<file path="src/rtl/w_stage_grf_if.sv">
// W-stage bundle: pipeline register outputs in, decoded write-back and D-stage reads out.
// Latency: none; this only carries signals between the W register, the GRF and the D/hazard logic.
// Backpressure: none; the pipeline advances every cycle and nothing here can stall it.
interface w_stage_grf_if;
  logic [31:0] W_PC;
  logic [31:0] W_Instr;
  logic [31:0] W_DMRD;
  logic [31:0] W_ALUAns;
  logic [31:0] W_MDUAns;
  logic        W_b_jump;
  logic [4:0]  D_RA1;
  logic [4:0]  D_RA2;
  logic [31:0] D_RD1;
  logic [31:0] D_RD2;
  logic [4:0]  W_WA;
  logic [31:0] W_WD;
  logic        W_WE;

  // Pipeline side: drives the W inputs and read addresses, observes the results
  modport master (
    output W_PC, W_Instr, W_DMRD, W_ALUAns, W_MDUAns, W_b_jump, D_RA1, D_RA2,
    input  D_RD1, D_RD2, W_WA, W_WD, W_WE
  );

  // Write-back stage / register file side
  modport slave (
    input  W_PC, W_Instr, W_DMRD, W_ALUAns, W_MDUAns, W_b_jump, D_RA1, D_RA2,
    output D_RD1, D_RD2, W_WA, W_WD, W_WE
  );
endinterface

</file>
<file path="src/rtl/w_stage_grf.sv">
// Write-back decode/select/load-extend plus 32x32 GRF. Optional macro: GRF_INTERNAL_BYPASS_EN.
// Latency: decode and reads are combinational; the GRF commits on the rising clk edge.
// Backpressure: none; one W instruction retires every cycle.
module w_stage_grf (
  input  logic          clk,
  input  logic          reset,
  w_stage_grf_if.slave  bus
);

  localparam logic [5:0] OP_SPECIAL = 6'b000000;
  localparam logic [5:0] OP_REGIMM  = 6'b000001;
  localparam logic [5:0] OP_JAL     = 6'b000011;
  localparam logic [5:0] OP_LB      = 6'b100000;
  localparam logic [5:0] OP_LH      = 6'b100001;
  localparam logic [5:0] OP_LW      = 6'b100011;
  localparam logic [5:0] OP_LBU     = 6'b100100;
  localparam logic [5:0] OP_LHU     = 6'b100101;

  logic [5:0]  op;
  logic [5:0]  funct;
  logic [4:0]  rt;
  logic [4:0]  rd;
  logic [31:0] pc_plus8;
  logic [7:0]  ld_byte;
  logic [15:0] ld_half;
  logic [4:0]  wa;
  logic [31:0] wdata;
  logic        we;
  logic [31:0] grf [0:31];
  logic        unused_fields;

  assign op       = bus.W_Instr[31:26];
  assign funct    = bus.W_Instr[5:0];
  assign rt       = bus.W_Instr[20:16];
  assign rd       = bus.W_Instr[15:11];
  assign pc_plus8 = bus.W_PC + 32'd8;

  // rs and shamt never matter to the write-back decision
  assign unused_fields = ^{bus.W_Instr[25:21], bus.W_Instr[10:6]};

  // Little-endian lane pick; ALUAns[0] is ignored for halves (no alignment trap)
  always_comb begin
    ld_byte = bus.W_DMRD[7:0];
    case (bus.W_ALUAns[1:0])
      2'd0: ld_byte = bus.W_DMRD[7:0];
      2'd1: ld_byte = bus.W_DMRD[15:8];
      2'd2: ld_byte = bus.W_DMRD[23:16];
      2'd3: ld_byte = bus.W_DMRD[31:24];
      default: ld_byte = bus.W_DMRD[7:0];
    endcase
    ld_half = bus.W_ALUAns[1] ? bus.W_DMRD[31:16] : bus.W_DMRD[15:0];
  end

  // Destination decode and write-back source select
  always_comb begin
    wa    = 5'd0;
    wdata = 32'd0;
    case (op)
      OP_LW:  begin wa = rt; wdata = bus.W_DMRD; end
      OP_LH:  begin wa = rt; wdata = {{16{ld_half[15]}}, ld_half}; end
      OP_LHU: begin wa = rt; wdata = {16'd0, ld_half}; end
      OP_LB:  begin wa = rt; wdata = {{24{ld_byte[7]}}, ld_byte}; end
      OP_LBU: begin wa = rt; wdata = {24'd0, ld_byte}; end
      OP_JAL: begin wa = 5'd31; wdata = pc_plus8; end
      OP_REGIMM: begin
        // bltzal/bgezal link only when the branch was actually taken
        if ((rt == 5'b10000 || rt == 5'b10001) && bus.W_b_jump) begin
          wa    = 5'd31;
          wdata = pc_plus8;
        end
      end
      OP_SPECIAL: begin
        if (funct == 6'b010000 || funct == 6'b010010) begin
          wa    = rd;
          wdata = bus.W_MDUAns;
        end else if (funct == 6'b001001) begin
          wa    = rd;
          wdata = pc_plus8;
        end else if (funct[5] || funct == 6'b000000 || funct == 6'b000010 ||
                     funct == 6'b000011 || funct == 6'b000100 ||
                     funct == 6'b000110 || funct == 6'b000111) begin
          wa    = rd;
          wdata = bus.W_ALUAns;
        end
      end
      default: begin
        if (op[5:3] == 3'b001) begin
          wa    = rt;
          wdata = bus.W_ALUAns;
        end
      end
    endcase
  end

  // $0 as destination means no write, and the data bus is forced quiet
  assign we       = (wa != 5'd0);
  assign bus.W_WA = wa;
  assign bus.W_WE = we;
  assign bus.W_WD = we ? wdata : 32'd0;

  // Register array: async clear, commit on the edge; entry 0 is never written
  always_ff @(posedge clk or negedge reset) begin
    if (!reset) begin
      for (int i = 0; i < 32; i++) grf[i] <= 32'd0;
    end else if (we) begin
      grf[wa] <= wdata;
    end
  end

  // D-stage read ports, zero while reset is held
`ifdef GRF_INTERNAL_BYPASS_EN
  always_comb begin
    bus.D_RD1 = grf[bus.D_RA1];
    bus.D_RD2 = grf[bus.D_RA2];
    if (we && bus.D_RA1 == wa) bus.D_RD1 = wdata;
    if (we && bus.D_RA2 == wa) bus.D_RD2 = wdata;
    if (!reset) begin
      bus.D_RD1 = 32'd0;
      bus.D_RD2 = 32'd0;
    end
  end
`else
  always_comb begin
    bus.D_RD1 = reset ? grf[bus.D_RA1] : 32'd0;
    bus.D_RD2 = reset ? grf[bus.D_RA2] : 32'd0;
  end
`endif

endmodule

</file>
<file path="src/flat_wrapper.sv">
// flat-port wrapper written by rule: the top's interface ports become plain ports
module w_stage_grf_flat 
  (clk, reset, bus_W_PC, bus_W_Instr, bus_W_DMRD, bus_W_ALUAns, bus_W_MDUAns, bus_W_b_jump, bus_D_RA1, bus_D_RA2, bus_D_RD1, bus_D_RD2, bus_W_WA, bus_W_WD, bus_W_WE);
  w_stage_grf_if bus_i ();
  input  logic clk;
  input  logic reset;
  input wire logic [$bits(bus_i.W_PC)-1:0] bus_W_PC;
  input wire logic [$bits(bus_i.W_Instr)-1:0] bus_W_Instr;
  input wire logic [$bits(bus_i.W_DMRD)-1:0] bus_W_DMRD;
  input wire logic [$bits(bus_i.W_ALUAns)-1:0] bus_W_ALUAns;
  input wire logic [$bits(bus_i.W_MDUAns)-1:0] bus_W_MDUAns;
  input wire logic [$bits(bus_i.W_b_jump)-1:0] bus_W_b_jump;
  input wire logic [$bits(bus_i.D_RA1)-1:0] bus_D_RA1;
  input wire logic [$bits(bus_i.D_RA2)-1:0] bus_D_RA2;
  output wire logic [$bits(bus_i.D_RD1)-1:0] bus_D_RD1;
  output wire logic [$bits(bus_i.D_RD2)-1:0] bus_D_RD2;
  output wire logic [$bits(bus_i.W_WA)-1:0] bus_W_WA;
  output wire logic [$bits(bus_i.W_WD)-1:0] bus_W_WD;
  output wire logic [$bits(bus_i.W_WE)-1:0] bus_W_WE;
  assign bus_i.W_PC = bus_W_PC;
  assign bus_i.W_Instr = bus_W_Instr;
  assign bus_i.W_DMRD = bus_W_DMRD;
  assign bus_i.W_ALUAns = bus_W_ALUAns;
  assign bus_i.W_MDUAns = bus_W_MDUAns;
  assign bus_i.W_b_jump = bus_W_b_jump;
  assign bus_i.D_RA1 = bus_D_RA1;
  assign bus_i.D_RA2 = bus_D_RA2;
  assign bus_D_RD1 = bus_i.D_RD1;
  assign bus_D_RD2 = bus_i.D_RD2;
  assign bus_W_WA = bus_i.W_WA;
  assign bus_W_WD = bus_i.W_WD;
  assign bus_W_WE = bus_i.W_WE;
  w_stage_grf u_core (.clk(clk), .reset(reset), .bus(bus_i));
endmodule
</file>
<file path="config.mk">
export PLATFORM = ihp-sg13g2
export DESIGN_NAME = w_stage_grf_flat
export DESIGN_NICKNAME = d
export VERILOG_FILES = /design/src/rtl/w_stage_grf_if.sv /design/src/rtl/w_stage_grf.sv /design/src/flat_wrapper.sv
export SDC_FILE = /design/constraint.sdc
export NUM_CORES = 2
export LEC_CHECK = 0
export BUFFER_PORTS_ARGS = -buffer_cell sg13g2_buf_2
export CAP_MARGIN = 20
export CORE_UTILIZATION = 60
export CTS_BUF_LIST = sg13g2_buf_4
export CTS_CLUSTER_DIAMETER = 100
export CTS_CLUSTER_SIZE = 8
export DETAILED_ROUTE_END_ITERATION = 10
export PLACE_DENSITY = 0.81
export SYNTH_ARGS = -nofsm -noshare
export SYNTH_HDL_FRONTEND = slang
export SYNTH_SLANG_ARGS = --single-unit
export TNS_END_PERCENT = 5
</file>
<file path="constraint.sdc">
create_clock -name clk -period 3.49 [get_ports clk]
set_input_delay 0.349 -clock clk [delete_from_list [all_inputs] [get_ports clk]]
set_output_delay 0.349 -clock clk [all_outputs]
set_load 0.01 [all_outputs]
</file>
* After elaboration in Yosys (flattened, before gate mapping) *
Index checks and enable logic that the tools add are counted.
Widths: inputs -> output; s select.

word-level totals
  output and inout bits = 102
  register bits after elaboration = 1,024

operators by class
  bitwise operators = 3
  muxes and demuxes = 26
  add/subtract/negate cells = 1
  equality and inequality tests = 21
  reductions and logical operators = 15
  $lt $le $gt $ge = 4

operator list
  kind                   number
  $bwmux 1024            1
  $mux 32                13
  $bmux 32 s5            2
  $pmux 32 s8            1
  $demux 32 s5           1
  $add 32x4->32 const B  1
  $pmux 8 s4             1
  $eq 6x6->1 const B     5
  $mux 5                 5
  $pmux 5 s4             1
  $eq 6x2->1 const B     3
  $eq 6x3->1 const B     3
  $ge 6x6->1 const B     3
  $not 5->6              3
  $mux 16                1
  $eq 6x5->1 const B     2
  $logic_not 6->1        2
  $eq 5x5->1 const B     2
  $logic_or 1x1->1       8
  $eq 6x1->1 const B     1
  $eq 6x4->1 const B     1
  $lt 6x1->1 const B     1
  $reduce_bool 5->1      1
  $reduce_or 5->1        1
  5 further kinds        7

* Longest topological paths before layout *
  depth in word-level cells = 17
  depth in mapped cells = 14
  gate-level depth less buffers = 7

* Least setup slack after synthesis *
No wires, ideal clock.

  path kind = input to output
  start point = input port bus_W_PC[4]
  end point = output port bus_W_WD[15]
  arrival time = 1,664 ps
  slack = 1,477 ps
  required time = 3,141 ps
  stages on the path = 13
  cell sequence = buf_8 -> and4_1 -> buf_4 -> nand3_1 -> buf_4 -> buf_16 -> nor2_2 -> nand4_1 -> xor2_1 -> o21ai_1 -> buf_8 -> buf_16 -> nor2b_2

between the ends
  longest elaborated chain between the ends = 5
  elaborated cells between the ends (all ways) = 6

RTL lines
  item               line                RTL
  from (decl)        flat_wrapper.sv:7   input wire logic [$bits(bus_i.W_PC)-1:0] bus_W_PC;
  $add 32x4->32 (*)  w_stage_grf.sv:36   assign pc_plus8 = bus.W_PC + 32'd8;
  $mux 32            w_stage_grf.sv:76   end else if (funct == 6'b001001) begin
  $mux 32            w_stage_grf.sv:73   if (funct == 6'b010000 || funct == 6'b010010) begin
  $pmux 32 s8 (*)    w_stage_grf.sv:58   case (op)
  $mux 32 (*)        w_stage_grf.sv:99   assign bus.W_WD = we ? wdata : 32'd0;
  to (decl)          flat_wrapper.sv:18  output wire logic [$bits(bus_i.W_WD)-1:0] bus_W_WD;

Every way passes the cells marked *; elsewhere a longest branch is shown, timed or not.

* Worst setup path after layout *
  start point = input port bus_W_Instr[28]
  end point = output port bus_W_WD[16]

between the ends
  longest elaborated chain between the ends = 5
  elaborated cells between the ends (all ways) = 13

RTL lines
  item                       line               RTL
  from (decl)                flat_wrapper.sv:8  input wire logic [$bits(bus_i.W_Instr)-1:0] bus_W_Instr;
  $eq 6x6->1                 w_stage_grf.sv:58
  $reduce_or 5->1 (no line)  --
  $pmux 5 s4                 w_stage_grf.sv:58
  $reduce_bool 5->1          w_stage_grf.sv:96  assign we = (wa != 5'd0);
  $mux 32 (*)                w_stage_grf.sv:99

Marked as above.

==> impl_metrics.yaml <==
grt:
  gr-total-overflow: 0
  track_usage_pct: 14.3
  antenna_found_initial: 3
  grt_pass1_wl_um: 333000
  grt_max_degree: 17
  first_global_vias: 38485
floorplanning:
  die_x_um: 453
  taps: 0
  coreArea_um2: 174000
  num_rows: 110
  fp.dieH_um: 453
  io_pins: 275
  dieArea_um2: 205000
  start_util_pct: 60.4
critical_path:
  critPathLaunchType: "input pin"
  required_ps: 3140
  critPathKind: "input pin to primary output"
  cp_slowest_cell: "a221oi_1"
  reg2reg_slack_ps: 3010
  slowest_delay_ps: 410
  worst_r2r_path_depth: 1
  reg2reg_from: "u_core.grf[611]"
  crit_fanout: 8
  crit_path_cell_trace: "buf_2, inv_1, a21oi_2, o21ai_1, a221oi_1, buf_1, nand3_1, nor2_1, buf_1, buf_2, nor2b_1, buf_2"
  path_buf_inv: 6
  r2r-end: "u_core.grf[611]"
  cp-end-kind: "primary output"
  path_common_cell: "buf_2"
  path_delay_family: "buffers and inverters"
  startpoint: "bus_W_Instr[28]"
  arrival_ps: 2490
cts:
  cts_max_path_buffers: 4
  cts_setup_buffers: 0
  cts-root-buf: "buf_4"
  cts-hold-fix-buffers: 0
  numCtsBuffers: 174
  cts_tree: "built"
  htreeDepth: 5
  cts_resized: 0
  clk_pin_slew_ps: 60
  clk_latency_ps: 630
  cts.sinks: 992
logic_synthesis:
  synth_top_area_cell: "dfrbpq_1"
  synth_cells: 3828
  synth_cell_type_count: 39
  syn_area_um2: 105000
  synth_nets: 4001
  yosysTopAreaCellShare_pct: 46.4
  yosysWarnings: 1
  synth.most_common_cell: "mux2_1"
  syn_avg_cell_area_um2: 27.4
  yosys_register_bits: 992
  ys_top_cells_by_area: "dfrbpq_1, mux4_1, mux2_1, buf_8, buf_16"
  synthFlopType: "dfrbpq_1"
  synth-seq-area-share_pct: 46.4
  synth.top_cells.by_count: "mux2_1, dfrbpq_1, mux4_1"
finish:
  final_nets: 4750
  antenna_cells: 0
  syn_to_final_growth_pct: 2.88
  regMostFlops: "u_core.grf"
  seq_area_um2: 48600
  multi_input_area_um2: 47600
  fin_area_um2: 108000
  reg.largest.list: "u_core.grf: 992 flops"
  fillerInstances: 7759
  drive_gt1_share_pct: 13.0
  largest_register_ffs: 992
timing:
  setup_violations: 0
  fmax_mhz: 353
  rsz0062_at_grt: "no"
  finalWorstSetupSlack_ps: 655
  setup_tns_ps: 0
  final-hold-violation-count: 0
  fin_worst_skew_ps: 0
  timing.final.crit_period_ps: 2840
  tightestPinTransition_ps: 1100
  max_slew_margin_pct: 56.3
  period_share_pct: 81.2
  slew_violations: 0
  drv_fanout: 1
route:
  via_per_inst: 8.19
  postRouteAntennaNets: 0
  drtIter0Drc: 2945
  wl_per_cell_um: 51.0
  num_vias: 37518
  routed_wl_um: 234000
  drc: 0
  first_pass_iters: 5
placement:
  place_hpwl_um: 180000
  gp_congestion: 0.547
  io_buffers: 264
  dp_slack_ps: 433
  place_area_um2: 105000
worst_hold_path:
  min_path_cells: 4
  min_to: "u_core.grf[317]"
  holdCritPathClass: "input pin to flop"
  hold_start: "bus_W_ALUAns[29]"
power:
  ir_worst_vdd_uv: 4130
  p_per_area_nw_per_um2: 222
  p_leak_nw: 4830
outcome:
  status: "finished, violations left"
  violations: "fanout limit"
run:
  cap_violations: 0
layer usage:
metal   global-route usage, %  wire length [µm]  vias to the layer above
Metal1                      -                 -                    17435
Metal2                   34.4            118000                    18679
Metal3                   22.8            103000                     1371
Metal4                   1.02             12000                       33
Metal5                 0.0631               442                        -
power by group:
group / internal, W / switching, W
Clock: 0.00189 / 0.00263
Sequential: 0.0163 / 0.000367
Combinational: 0.00161 / 0.00115
worst max-delay path by stage:
stage                                  to  slack (ps)  depth (start not counted)
after global placement    u_core.grf[755]         460                         10
after CTS                    bus_W_WD[16]         550                         12
final                        bus_W_WD[16]         650                         12
after floorplan              bus_W_WD[15]        1480                         13
after detailed placement  u_core.grf[751]         430                         10
after global routing         bus_W_WD[16]         360                         12
area by class of cell:
class | count | area share (%)
multi-input cells | 2267 | 44.2
clock buffers | 177 | 2.38
inverters | 77 | 0.394
flip-flops and latches | 992 | 45.1
clock inverters | 3 | 0.0269
repair buffers | 1065 | 7.96
cells by family (layout without fill, tap and decap cells):
group | count (synthesis) | after routing | synth area share, %
AOI/OAI and AO/OA | 192 | 192 | 1.97
xor gates and xnor gates | 27 | 27 | 0.374
buffers and inverters | 569 | 1322 | 8.19
DFF | 992 | 992 | 46.4
muxes | 1683 | 1683 | 39.8
and+or+nand+nor | 365 | 365 | 3.25
placed cells by master (no fill, tap or decap), types with 9 or more instances in the layout:
| cell type | Yosys | layout |
|---|---|---|
| mux2_1 | 1121 | 1121 |
| dfrbpq_1 | 992 | 992 |
| buf_1 | 134 | 679 |
| mux4_1 | 562 | 562 |
| buf_2 | 75 | 364 |
| buf_4 | 88 | 196 |
| a22oi_1 | 109 | 109 |
| inv_1 | 74 | 76 |
| nand2_1 | 74 | 74 |
| and2_1 | 72 | 72 |
| nor2b_1 | 46 | 46 |
| nand3_1 | 34 | 34 |
| a21oi_1 | 29 | 29 |
| o21ai_1 | 28 | 28 |
| nor2_1 | 27 | 27 |
| nand4_1 | 24 | 24 |
| nand2b_1 | 23 | 23 |
| xor2_1 | 18 | 18 |
| a221oi_1 | 16 | 16 |
| and3_1 | 13 | 13 |
| nor2b_2 | 9 | 9 |
| nor3_1 | 9 | 9 |
| xnor2_1 | 9 | 9 |
per-stage QoR:
| stage | total power, W | instances | util (%) | hold WS, ps |
|---|---|---|---|---|
| floorplan | 0.0188 | 3828 | - | 308 |
| global placement | 0.0195 | 4400 | 60.6 | 318 |
| detailed placement | 0.0196 | 4401 | 60.6 | 321 |
| CTS | 0.0238 | 4581 | 62.1 | 58.3 |
| global route | 0.0244 | 4581 | 62.1 | 36.2 |
| finish | 0.0239 | 4581 | 62.1 | 112 |
Power figures use the tool's default switching activity.
